## src/rtl/pipe_ctrl_unit_pkg.sv

```systemverilog
// Shared types for the pipeline control unit: pipe state encoding and stage index type.
package pipe_ctrl_unit_pkg;

  localparam int STAGE_CNT = 5;
  localparam int IDX_W     = (STAGE_CNT > 1) ? $clog2(STAGE_CNT) : 1;

  typedef enum logic [1:0] {
    RUN   = 2'd0,
    DRAIN = 2'd1,
    HALT  = 2'd2
  } pipe_state_t;

  typedef logic [IDX_W-1:0] stage_idx_t;

endpackage

```

## src/rtl/pipe_ctrl_unit_if.sv

```systemverilog
// Handshake bundle between the core's stage logic (master) and the pipeline control unit (slave).
interface pipe_ctrl_unit_if
  import pipe_ctrl_unit_pkg::*;
#(
  parameter int stage_cnt = STAGE_CNT,
  parameter int cnt_width = 32
);

  localparam int IW = (stage_cnt > 1) ? $clog2(stage_cnt) : 1;

  logic                 en;
  logic [stage_cnt-1:0] stage_rdy;
  logic [stage_cnt-1:0] stage_vld;
  logic [stage_cnt-1:0] stall_req;
  logic                 redirect_vld;
  logic [IW-1:0]        redirect_stage;
  logic                 halt_req;
  logic [stage_cnt-1:0] stage_en;
  logic [stage_cnt-1:0] stage_flush;
  pipe_state_t          state;
  logic                 halted;
  logic [cnt_width-1:0] cycle_cnt;
  logic [cnt_width-1:0] retire_cnt;

  modport master (
    output en, stage_rdy, stage_vld, stall_req, redirect_vld, redirect_stage, halt_req,
    input  stage_en, stage_flush, state, halted, cycle_cnt, retire_cnt
  );

  modport slave (
    input  en, stage_rdy, stage_vld, stall_req, redirect_vld, redirect_stage, halt_req,
    output stage_en, stage_flush, state, halted, cycle_cnt, retire_cnt
  );

endinterface

```

## src/rtl/pipe_ctrl_unit_perf_ctr.sv

```systemverilog
// Active-cycle and retired-instruction counters; both wrap freely.
module pipe_perf_ctr
  import pipe_ctrl_unit_pkg::*;
#(
  parameter int cnt_width = 32
) (
  input  logic                 clk,
  input  logic                 rst,
  input  logic                 cyc_inc_i,
  input  logic                 ret_inc_i,
  output logic [cnt_width-1:0] cycle_cnt_o,
  output logic [cnt_width-1:0] retire_cnt_o
);

  logic [cnt_width-1:0] cyc_q, cyc_d;
  logic [cnt_width-1:0] ret_q, ret_d;

  always_comb begin
    cyc_d = cyc_q + cnt_width'(cyc_inc_i);
    ret_d = ret_q + cnt_width'(ret_inc_i);
  end

  always_ff @(posedge clk or posedge rst) begin
    if (rst) begin
      cyc_q <= '0;
      ret_q <= '0;
    end else begin
      cyc_q <= cyc_d;
      ret_q <= ret_d;
    end
  end

  assign cycle_cnt_o  = cyc_q;
  assign retire_cnt_o = ret_q;

endmodule

```

## src/rtl/pipe_ctrl_unit.sv

```systemverilog
// Pipeline control unit: freeze/bubble, redirect flush window, drain-and-halt FSM, perf counters.
//   state | meaning
//   RUN   | normal operation
//   DRAIN | fetch blocked (stage 0 flushed), waiting for all stages to empty
//   HALT  | pipeline empty and frozen until halt_req drops
module pipe_ctrl_unit
  import pipe_ctrl_unit_pkg::*;
#(
  parameter int stage_cnt    = STAGE_CNT,
  parameter int flush_cycles = 1,
  parameter int cnt_width    = 32
) (
  input logic            clk,
  input logic            rst,
  pipe_ctrl_unit_if.slave bus
);

  localparam int IW    = (stage_cnt > 1) ? $clog2(stage_cnt) : 1;
  localparam int WIN_W = (flush_cycles > 1) ? $clog2(flush_cycles) : 1;
  localparam logic [WIN_W-1:0] WIN_LOAD = WIN_W'(flush_cycles - 1);

  pipe_state_t          state_q, state_d;
  logic [IW-1:0]        win_stage_q, win_stage_d;
  logic [WIN_W-1:0]     win_left_q, win_left_d;

  logic                 frz_vld;
  logic [IW-1:0]        frz_idx;
  logic                 active;
  logic                 redir_take;
  logic [stage_cnt-1:0] redir_mask, win_mask, bubble, hard_flush, flush, stage_en;
  logic [cnt_width-1:0] cycle_cnt, retire_cnt;

  assign active     = bus.en && (state_q != HALT);
  assign redir_take = bus.redirect_vld && (state_q != HALT);

  // Ascending scan so the highest frozen stage wins.
  always_comb begin
    frz_vld = 1'b0;
    frz_idx = '0;
    for (int i = 0; i < stage_cnt; i++) begin
      if (bus.stall_req[i] || !bus.stage_rdy[i]) begin
        frz_vld = 1'b1;
        frz_idx = IW'(i);
      end
    end
  end

  always_comb begin
    redir_mask = '0;
    win_mask   = '0;
    bubble     = '0;
    for (int i = 0; i < stage_cnt; i++) begin
      if (redir_take && (IW'(i) < bus.redirect_stage)) redir_mask[i] = 1'b1;
      if ((win_left_q != '0) && (IW'(i) < win_stage_q)) win_mask[i] = 1'b1;
      if (frz_vld && (i == int'(frz_idx) + 1)) bubble[i] = 1'b1;
    end
    hard_flush = redir_mask | win_mask | {{(stage_cnt-1){1'b0}}, state_q == DRAIN};
    flush      = (state_q == HALT) ? '0 : (hard_flush | bubble);
  end

  // The bubble stage must stay enabled so its clear is captured; only
  // redirect/drain flushes override the enable.
  always_comb begin
    stage_en = '0;
    for (int i = 0; i < stage_cnt; i++) begin
      stage_en[i] = active && !(frz_vld && (i <= int'(frz_idx))) && !hard_flush[i];
    end
  end

  always_comb begin
    win_stage_d = win_stage_q;
    win_left_d  = win_left_q;
    if (bus.en) begin
      if (redir_take) begin
        win_stage_d = bus.redirect_stage;
        win_left_d  = WIN_LOAD;
      end else if (win_left_q != '0) begin
        win_left_d = win_left_q - 1'b1;
      end
    end
  end

  always_comb begin
    state_d = state_q;
    if (bus.en) begin
      case (state_q)
        RUN:     if (bus.halt_req) state_d = DRAIN;
        DRAIN: begin
          if (!bus.halt_req)            state_d = RUN;
          else if (bus.stage_vld == '0) state_d = HALT;
        end
        HALT:    if (!bus.halt_req) state_d = RUN;
        default: state_d = RUN;
      endcase
    end
  end

  always_ff @(posedge clk or posedge rst) begin
    if (rst) begin
      state_q     <= RUN;
      win_stage_q <= '0;
      win_left_q  <= '0;
    end else begin
      state_q     <= state_d;
      win_stage_q <= win_stage_d;
      win_left_q  <= win_left_d;
    end
  end

  pipe_perf_ctr #(.cnt_width(cnt_width)) u_perf (
    .clk          (clk),
    .rst          (rst),
    .cyc_inc_i    (active),
    .ret_inc_i    (bus.stage_vld[stage_cnt-1] && stage_en[stage_cnt-1]),
    .cycle_cnt_o  (cycle_cnt),
    .retire_cnt_o (retire_cnt)
  );

  assign bus.stage_en    = rst ? '0 : stage_en;
  assign bus.stage_flush = rst ? '1 : flush;
  assign bus.state       = state_q;
  assign bus.halted      = (state_q == HALT);
  assign bus.cycle_cnt   = cycle_cnt;
  assign bus.retire_cnt  = retire_cnt;

endmodule
```

## src/flat_wrapper.sv

```systemverilog
// flat-port wrapper written by rule: the top's interface ports become plain ports
module pipe_ctrl_unit_flat import pipe_ctrl_unit_pkg::*;
#(
  parameter int stage_cnt    = STAGE_CNT,
  parameter int flush_cycles = 1,
  parameter int cnt_width    = 32
)
  (clk, rst, bus_en, bus_stage_rdy, bus_stage_vld, bus_stall_req, bus_redirect_vld, bus_redirect_stage, bus_halt_req, bus_stage_en, bus_stage_flush, bus_state, bus_halted, bus_cycle_cnt, bus_retire_cnt);
  pipe_ctrl_unit_if #(.stage_cnt(stage_cnt), .cnt_width(cnt_width)) bus_i ();
  input logic clk;
  input logic rst;
  input wire logic [$bits(bus_i.en)-1:0] bus_en;
  input wire logic [$bits(bus_i.stage_rdy)-1:0] bus_stage_rdy;
  input wire logic [$bits(bus_i.stage_vld)-1:0] bus_stage_vld;
  input wire logic [$bits(bus_i.stall_req)-1:0] bus_stall_req;
  input wire logic [$bits(bus_i.redirect_vld)-1:0] bus_redirect_vld;
  input wire logic [$bits(bus_i.redirect_stage)-1:0] bus_redirect_stage;
  input wire logic [$bits(bus_i.halt_req)-1:0] bus_halt_req;
  output wire logic [$bits(bus_i.stage_en)-1:0] bus_stage_en;
  output wire logic [$bits(bus_i.stage_flush)-1:0] bus_stage_flush;
  output wire logic [$bits(bus_i.state)-1:0] bus_state;
  output wire logic [$bits(bus_i.halted)-1:0] bus_halted;
  output wire logic [$bits(bus_i.cycle_cnt)-1:0] bus_cycle_cnt;
  output wire logic [$bits(bus_i.retire_cnt)-1:0] bus_retire_cnt;
  assign bus_i.en = bus_en;
  assign bus_i.stage_rdy = bus_stage_rdy;
  assign bus_i.stage_vld = bus_stage_vld;
  assign bus_i.stall_req = bus_stall_req;
  assign bus_i.redirect_vld = bus_redirect_vld;
  assign bus_i.redirect_stage = bus_redirect_stage;
  assign bus_i.halt_req = bus_halt_req;
  assign bus_stage_en = bus_i.stage_en;
  assign bus_stage_flush = bus_i.stage_flush;
  assign bus_state = bus_i.state;
  assign bus_halted = bus_i.halted;
  assign bus_cycle_cnt = bus_i.cycle_cnt;
  assign bus_retire_cnt = bus_i.retire_cnt;
  pipe_ctrl_unit #(.stage_cnt(stage_cnt), .flush_cycles(flush_cycles), .cnt_width(cnt_width)) u_core (.clk(clk), .rst(rst), .bus(bus_i));
endmodule
```

## config.mk

```make
export PLATFORM = ihp-sg13g2
export DESIGN_NAME = pipe_ctrl_unit_flat
export DESIGN_NICKNAME = d
export VERILOG_FILES = /design/src/rtl/pipe_ctrl_unit_pkg.sv /design/src/rtl/pipe_ctrl_unit_if.sv /design/src/rtl/pipe_ctrl_unit_perf_ctr.sv /design/src/rtl/pipe_ctrl_unit.sv /design/src/flat_wrapper.sv
export SDC_FILE = /design/constraint.sdc
export NUM_CORES = 1
export LEC_CHECK = 0
export BUFFER_PORTS_ARGS = -buffer_cell sg13g2_buf_2
export CELL_PAD_IN_SITES_DETAIL_PLACEMENT = 0
export CELL_PAD_IN_SITES_GLOBAL_PLACEMENT = 1
export CORE_ASPECT_RATIO = 1.25
export CORE_MARGIN = 20
export CORE_UTILIZATION = 45
export DETAILED_ROUTE_END_ITERATION = 8
export PLACE_DENSITY = 0.95
export SETUP_SLACK_MARGIN = 0.05
export SYNTH_ARGS = -nofsm -noshare
export SYNTH_HDL_FRONTEND = slang
export SYNTH_SLANG_ARGS = --single-unit
```

## constraint.sdc

```tcl
create_clock -name clk -period 2.8 [get_ports clk]
set_input_delay 0.28 -clock clk [delete_from_list [all_inputs] [get_ports clk]]
set_output_delay 0.28 -clock clk [all_outputs]
set_load 0.01 [all_outputs]
```

==> results of run 1 <==
## flip-flops by register name, indices dropped and copies added (netlist names)
signal,flops
u_core.u_perf.cycle_cnt_o,32
u_core.u_perf.retire_cnt_o,32
u_core.bus.state,2
## metrics by stage
stage	hold WS, ps	util [%]
finish	156	58.8
global route	137	58.8
floorplan	286	-
detailed placement	272	55.0
global placement	271	55.0
CTS	143	58.8
## worst register-to-register path, stage by stage (launching register included)
cell	delay (ps)
dfrbpq_1	220
nand2b_2	130
buf_1	140
inv_1	110
nor3_2	210
nand3_1	320
nor4_1	200
xor2_1	170
## area by class of cell
cell class,instances,area share (%)
clock inverter,14,1.06
multi-input combinational,218,33.7
inverter,10,0.759
sequential,66,45.1
timing repair buffer,113,13.9
clock buffer,17,5.46
## kinds of logic after synthesis
| logic type | synth area share (%) |
|---|---|
| compound gates | 1.98 |
| xor+xnor | 16.1 |
| buf+inv | 2.01 |
| flops | 56.1 |
| simple gates | 23.8 |
## cell usage in the layout, fill, tap and decap left out, drive strengths merged, types with 4 or more instances in the layout
cell    Yosys  layout
and3        4       4
nand4      24      24
o21ai       6       6
buf         8     130
nor3       11      11
and4        6       6
xnor2      47      47
xor2       17      17
inv        10      24
nand2      27      27
a21oi       4       4
nor2        9       9
nand3      23      23
nor4        8       8
and2       12      12
dfrbpq     66      66
nand2b      9       9
## worst min path at each step
stage                     depth (start not counted)                                     from                                 endpoint
after CTS                                         3                             bus_halt_req          u_core.bus.state[1]$_DFFE_PP0P_
after floorplan                                   1  u_core.u_perf.cycle_cnt_o[31]$_DFF_PP0_  u_core.u_perf.cycle_cnt_o[31]$_DFF_PP0_
after detailed placement                          1  u_core.u_perf.cycle_cnt_o[31]$_DFF_PP0_  u_core.u_perf.cycle_cnt_o[31]$_DFF_PP0_
final                                             3                             bus_halt_req          u_core.bus.state[1]$_DFFE_PP0P_
after global placement                            1  u_core.u_perf.cycle_cnt_o[31]$_DFF_PP0_  u_core.u_perf.cycle_cnt_o[31]$_DFF_PP0_
after global routing                              3                             bus_halt_req          u_core.bus.state[1]$_DFFE_PP0P_
## cells in the mapped netlist
master | count | share of area [%]
a21o_1 | 1 | 0.22
a21oi_1 | 4 | 0.63
a22oi_1 | 1 | 0.19
and2_1 | 12 | 1.9
and3_1 | 4 | 0.88
and4_1 | 6 | 1.5
buf_1 | 6 | 0.76
buf_2 | 2 | 0.31
dfrbpq_1 | 66 | 56
inv_1 | 10 | 0.94
nand2_1 | 27 | 3.4
nand2b_1 | 8 | 1.3
nand2b_2 | 1 | 0.25
nand3_1 | 23 | 3.6
nand3b_1 | 3 | 0.66
nand4_1 | 24 | 4.5
nor2_1 | 9 | 1.1
nor2b_1 | 2 | 0.31
nor3_1 | 9 | 1.4
nor3_2 | 2 | 0.57
nor4_1 | 7 | 1.3
nor4_2 | 1 | 0.38
o21ai_1 | 6 | 0.94
or2_1 | 3 | 0.47
or3_1 | 1 | 0.22
xnor2_1 | 47 | 12
xor2_1 | 17 | 4.3
## metal layers
layer	vias up	wire length, um
Metal1	1349	-
Metal2	1149	6310
Metal3	41	4810
Metal4	0	170
Metal5	-	0
## power by group through the flow
| stage | logic (mW) | registers (mW) | clock network, mW |
|---|---|---|---|
| after global placement | 0.177 | 1.43 | 0 |
| after detailed placement | 0.183 | 1.43 | 0 |
| after floorplan | 0.0757 | 1.44 | 0 |
| after CTS | 0.183 | 1.42 | 0.728 |
| after global routing | 0.196 | 1.43 | 0.761 |
| final | 0.179 | 1.42 | 0.713 |
==> results.sh, run 1 <==
export IMPL_p_sw_uw=407
export IMPL_cp_start_kind="flop"
export IMPL_ys_types=27
export IMPL_dp_slack_ps=1170
export IMPL_grt_antenna_before_repair=0
export IMPL_crit_arrival_ps=1360
export IMPL_power_total_mw=2.31
export IMPL_cp_startpoint="u_core.bus.state[0]$_DFFE_PP0P_"
export IMPL_critPathCapture="bus_stage_en[0]"
export IMPL_clock_tree_root_cell="buf_4"
export IMPL_synthCells=302
export IMPL_cpMaxStageDelayCell="dfrbpq_1"
export IMPL_critPathMaxFanout=8
export IMPL_finalWorstSetupSlack_ps=1160
export IMPL_yosys_warnings=1
export IMPL_grt_max_degree=17
export IMPL_worstSetupPathDepth=6
export IMPL_rrSetupSlack_ps=1160
export IMPL_path_buf_inv=1
export IMPL_swShare_pct=17.6
export IMPL_cts_htree_levels=4
export IMPL_worstMarginPinSlew_ps=354
export IMPL_synth_nets=325
export IMPL_hpwlAfterDp_mm=8.87
export IMPL_p_seq_share_pct=61.4
export IMPL_post_route_period_util_pct=58.7
export IMPL_max_slew_margin_pct=85.9
export IMPL_drive_gt1_share_pct=27.4
export IMPL_grt_overflow=0
export IMPL_drtIter0Drc=134
export IMPL_clock_sinks=66
export IMPL_nFillCells=640
export IMPL_hold_viol=0
export IMPL_status="finished with violations"
export IMPL_syn_area_um2=5770
export IMPL_taps=0
export IMPL_boundaryPins=100
export IMPL_die_area_um2=23500
export IMPL_synth_seq_cells=66
export IMPL_drv_slew=0
export IMPL_drv_fanout=1
export IMPL_setup_violations_final=0
export IMPL_metal2_usage_pct=18.2
export IMPL_reg2reg_depth=7
export IMPL_r2r_start="u_core.bus.state[0]$_DFFE_PP0P_"
export IMPL_finalWirelength_mm=11.3
export IMPL_via_per_inst=5.80
export IMPL_clock_fmax_mhz=608
export IMPL_vias=2539
export IMPL_post_cts_resized=0
export IMPL_use_metal4_pct=0
export IMPL_clk_path_buf_depth=2
export IMPL_gr_usage_all_layers_pct=6.80
export IMPL_layout_cells_non_filler=438
export IMPL_rsz0062_at_grt="false"
export IMPL_dr_pass1_iters=4
export IMPL_numCtsBuffers=17
export IMPL_clkPwrFrac_pct=30.8
export IMPL_postCtsHoldBufs=0
export IMPL_path_cells="nand2b_2 > and2_1 > and3_1 > nand2_1 > nor3_1 > buf_2"
export IMPL_regToRegEndpoint="u_core.u_perf.retire_cnt_o[14]$_DFF_PP0_"
export IMPL_power_leakage_nw=359
export IMPL_slowest_delay_ps=220
export IMPL_endpoint_kind="output port"
export IMPL_dp_cells=407
export IMPL_path_delay_family="simple AND/OR/NAND/NOR gates"
export IMPL_grt_busiest_layer="Metal2"
export IMPL_fin_area_um2=7170
export IMPL_cts_clk_slew_worst_paths_ps=30
export IMPL_violations="max-fanout violations"
export IMPL_dpl_cell_area_um2=6700
export IMPL_holdCritPathClass="primary input to flop"
export IMPL_comb_power_share_pct=7.7
export IMPL_crit_required_ps=2520
export IMPL_grt_pass1_vias=2625
export IMPL_final_seq_area_um2=3230
export IMPL_wire_per_inst_um=25.8
export IMPL_fin_setup_tns_ps=0
export IMPL_dieWidth_um=141
export IMPL_powerDensity_nw_per_um2=322
export IMPL_cap_violations=0
export IMPL_cts_tree="done"
export IMPL_place_port_buffers=99
export IMPL_initial_core_util_pct=47.3
export IMPL_min_period_ps=1640
export IMPL_grt_pass1_wl_mm=17.6
export IMPL_area_growth_pct=24.4
export IMPL_grtUsagemetal3_pct=9.89
export IMPL_fin_skew_ps=3.29
export IMPL_die_h_um=167
export IMPL_antenna_cells=0
export IMPL_drc=0
export IMPL_final_nets=449
export IMPL_internal_power_mw=1.90
export IMPL_synth_area_per_cell_um2=19.1
export IMPL_num_rows=32
export IMPL_core_um2=12200
export IMPL_ant_nets=0
export IMPL_path_class="flop to output port"
export IMPL_postCtsSetupBuffers=0
export IMPL_multi_input_area_um2=2420
export IMPL_place_congestion=0.571
export IMPL_ir_drop_mv=2.51
export IMPL_synth_seq_area_share_pct=56.1
export IMPL_clkLatencyLatePin_ps=330
No activity file was read; power rests on OpenSTA's default activity.
==> run 2, diff against run 1 <==
--- a/config.mk
+++ b/config.mk
@@ -5,14 +5,15 @@
 export SDC_FILE = /design/constraint.sdc
 export NUM_CORES = 1
 export LEC_CHECK = 0
+export ABC_AREA = 1
 export BUFFER_PORTS_ARGS = -buffer_cell sg13g2_buf_2
 export CELL_PAD_IN_SITES_DETAIL_PLACEMENT = 0
 export CELL_PAD_IN_SITES_GLOBAL_PLACEMENT = 1
 export CORE_ASPECT_RATIO = 1.25
 export CORE_MARGIN = 20
-export CORE_UTILIZATION = 45
+export CORE_UTILIZATION = 37
 export DETAILED_ROUTE_END_ITERATION = 8
-export PLACE_DENSITY = 0.95
+export PLACE_DENSITY = 0.89
 export SETUP_SLACK_MARGIN = 0.05
 export SYNTH_ARGS = -nofsm -noshare
 export SYNTH_HDL_FRONTEND = slang
==> constraint.sdc (replaced) <==
create_clock -name clk -period 1.3 [get_ports clk]
set_input_delay 0.13 -clock clk [delete_from_list [all_inputs] [get_ports clk]]
set_output_delay 0.13 -clock clk [all_outputs]
set_load 0.01 [all_outputs]
==> results.sh, run 2 <==
export IMPL_wire_per_inst_um=22.4
export IMPL_synth_ff_type="dfrbpq_1"
export IMPL_synth_compound_area_share_pct=4.01
export IMPL_synth_most_common_cell="dfrbpq_1"
export IMPL_p_seq_share_pct=54.0
export IMPL_place_congestion=0.569
export IMPL_synthTopCellsByCount="66 x dfrbpq_1, 43 x inv_1, 28 x xnor2_1"
export IMPL_drv_slew=0
export IMPL_initial_core_util_pct=38.3
export IMPL_powerDensity_nw_per_um2=638
export IMPL_cts_tree="done"
export IMPL_num_rows=35
export IMPL_internal_power_mw=4.45
export IMPL_hpwlAfterDp_mm=9.22
export IMPL_drv_fanout=1
export IMPL_swShare_pct=20.4
export IMPL_ys_types=27
export IMPL_reg2reg_depth=23
export IMPL_path_class="flop to flop"
export IMPL_cts_clk_slew_worst_paths_ps=40
export IMPL_antenna_cells=0
export IMPL_dp_cells=495
export IMPL_clock_sinks=66
export IMPL_routed_wl_metal4_um=648
export IMPL_r2r_start="u_core.bus.state[1]$_DFFE_PP0P_"
export IMPL_area_growth_pct=58.7
export IMPL_p_sw_mw=1.14
export IMPL_cpMaxStageDelayCell="dfrbpq_2"
export IMPL_rsz0062_at_grt="true"
export IMPL_critPathCapture="u_core.u_perf.cycle_cnt_o[29]$_DFF_PP0_"
export IMPL_clkPwrFrac_pct=28.0
export IMPL_grt_max_degree=17
export IMPL_rrSetupSlack_ps=-1270
export IMPL_comb_power_share_pct=18.0
export IMPL_synth_comb_area_leader="simple AND/OR/NAND/NOR gates"
export IMPL_grt_pass1_wl_mm=22.5
export IMPL_final_cell_mix="146 x buf_1, 127 x buf_2, 64 x dfrbpq_1"
export IMPL_synth_xor_area_share_pct=11.8
export IMPL_die_area_um2=26300
export IMPL_syn_area_um2=5520
export IMPL_clock_tree_root_cell="buf_4"
export IMPL_max_slew_margin_pct=88.8
export IMPL_grt_overflow=0
export IMPL_fin_skew_ps=5.02
export IMPL_dieWidth_um=149
export IMPL_taps=0
export IMPL_place_port_buffers=99
export IMPL_vias=3083
export IMPL_metal2_length_mm=7.86
export IMPL_final_nets=630
export IMPL_crit_top_cell="nor3_2"
export IMPL_finalWirelength_mm=13.9
export IMPL_grt_pass1_vias=3414
export IMPL_drtIter0Drc=141
export IMPL_dp_slack_ps=-1110
export IMPL_clock_fmax_mhz=389
export IMPL_synth_seq_area_share_pct=58.6
export IMPL_synth_top_cell_by_area="dfrbpq_1"
export IMPL_boundaryPins=100
export IMPL_top_layer_used="Metal4"
export IMPL_power_leakage_nw=418
export IMPL_crit_arrival_ps=2780
export IMPL_drc=0
export IMPL_synth_nets=324
export IMPL_critPathMaxFanout=4
export IMPL_endpoint_kind="flop"
export IMPL_yosys_area_share_simple_pct=20.3
export IMPL_regToRegEndpoint="u_core.u_perf.cycle_cnt_o[29]$_DFF_PP0_"
export IMPL_grt_antenna_before_repair=0
export IMPL_worstMarginPinSlew_ps=281
export IMPL_crit_required_ps=1510
export IMPL_gr_usage_all_layers_pct=7.77
export IMPL_clk_path_buf_depth=2
export IMPL_ir_drop_mv=10.3
export IMPL_synth_seq_cells=66
export IMPL_final_common_cell="buf_1"
export IMPL_ant_nets=0
export IMPL_nFillCells=754
export IMPL_power_total_mw=5.59
export IMPL_status="finished with violations"
export IMPL_setup_violations_final=66
export IMPL_numCtsBuffers=17
export IMPL_layout_cells_non_filler=620
export IMPL_synth_top_cell_area_share_pct=58.6
export IMPL_holdCritPathClass="primary input to async pin"
export IMPL_synthCells=301
export IMPL_cp_start_kind="flop"
export IMPL_die_h_um=177
export IMPL_min_period_ps=2570
export IMPL_clkLatencyLatePin_ps=330
export IMPL_dr_pass1_iters=4
export IMPL_drive_gt1_share_pct=35.6
export IMPL_cp_startpoint="u_core.bus.state[1]$_DFFE_PP0P_"
export IMPL_post_route_period_util_pct=198
export IMPL_synth_area_per_cell_um2=18.3
export IMPL_via_per_inst=4.97
export IMPL_hold_viol=0
export IMPL_violations="max-fanout violations, negative setup slack"
export IMPL_core_um2=14400
export IMPL_slowest_delay_ps=200
export IMPL_synth_area_leaders="dfrbpq_1 59%, xnor2_1 7.4%, xor2_1 4.5%, inv_1 4.2%, nor2b_1 3.1%"
export IMPL_yosys_warnings=1
export IMPL_cts_htree_levels=4
export IMPL_yosys_mux_area_fraction_pct=0.691
export IMPL_finalWorstSetupSlack_ps=-1270
export IMPL_route_metal3_wl_mm=5.39
export IMPL_path_cells="inv_4 > nor2_2 > nor2b_2 > nand3_1 > nor2_2 > buf_1 > nand2_2 > buf_2 > nor2b_2 > nand3_1 > nor3_2 > nand2_2 > nor2b_2 > nand2_2 > nor3_2 > nand3_1 > nor3_2 > nand3_1 > nor3_2 > nand4_1 > nor3_2 > buf_2 > xor2_1"
export IMPL_cap_violations=0
==> run 2: cell families (layout without fill, tap and decap cells) <==
group,count (synthesis),in the layout
XOR/XNOR,45,45
flip-flops,66,66
AO/OA/AOI/OAI,24,24
multiplexers,2,2
buffers and inverters,45,364
AND/OR/NAND/NOR,119,119
==> run 2: worst min-delay path by stage <==
stage,startpoint,endpoint,slack (ps),depth (start not counted)
final,rst,u_core.bus.state[0]$_DFFE_PP0P_,60,2
after global routing,rst,u_core.bus.state[0]$_DFFE_PP0P_,40,2
after detailed placement,u_core.u_perf.cycle_cnt_o[31]$_DFF_PP0_,u_core.u_perf.cycle_cnt_o[31]$_DFF_PP0_,270,1
after global placement,u_core.u_perf.cycle_cnt_o[31]$_DFF_PP0_,u_core.u_perf.cycle_cnt_o[31]$_DFF_PP0_,270,1
after CTS,rst,u_core.bus.state[0]$_DFFE_PP0P_,50,2
after floorplan,u_core.u_perf.cycle_cnt_o[31]$_DFF_PP0_,u_core.u_perf.cycle_cnt_o[31]$_DFF_PP0_,280,1
==> run 2: area by class of cell <==
cell class	instances	area (um2)	area share, %
Timing Repair Buffer	287	2560	29.3
Multi-Input combinational cell	190	2190	25.0
Sequential cell	66	3240	37.0
Clock inverter	14	76.2	0.870
Clock buffer	18	399	4.56
Inverter	45	290	3.32
==> run 2: stage by stage <==
stage	hold WS (ps)	setup TNS [ps]	util, %	area (um2)
5_1_grt	39.6	-55710	60.7	8760
4_1_cts	45.3	-39180	60.7	8740
6_report	57.0	-44210	60.7	8760
3_3_place_gp	270	-27130	49.8	7170
2_1_floorplan	281	-36880	-	5580
3_5_place_dp	269	-27880	49.8	7170
==> run 2: power groups by stage <==
stage | Combinational [mW] | Sequential, mW | Clock [mW]
after global placement | 0.700 | 3.03 | 0
after floorplan | 0.250 | 3.12 | 0
after global routing | 1.10 | 3.03 | 1.69
after detailed placement | 0.712 | 3.04 | 0
final | 1.00 | 3.02 | 1.56
after CTS | 0.938 | 3.01 | 1.59
==> run 2: critical path, delay by kind of cell, from the launching register on <==
kind,cells,cell delay (ps)
xor gates and xnor gates,1,90
buffers and inverters,4,310
DFF,1,200
and+or+nand+nor,18,1840
==> run 2: repair_timing <==
item	CTS	global route
hold buffers	0	0
endpoints found under the hold margin	0	0
pin swaps	23	32
setup endpoints to repair	57	67
setup buffers	163	34
gates resized for setup	32	62
==> run 2: per-layer routing <==
metal	vias to the layer above	global-route usage, %
Metal1	1652	-
Metal3	86	10.5
Metal5	-	0
Metal4	0	1.19
Metal2	1345	20.7
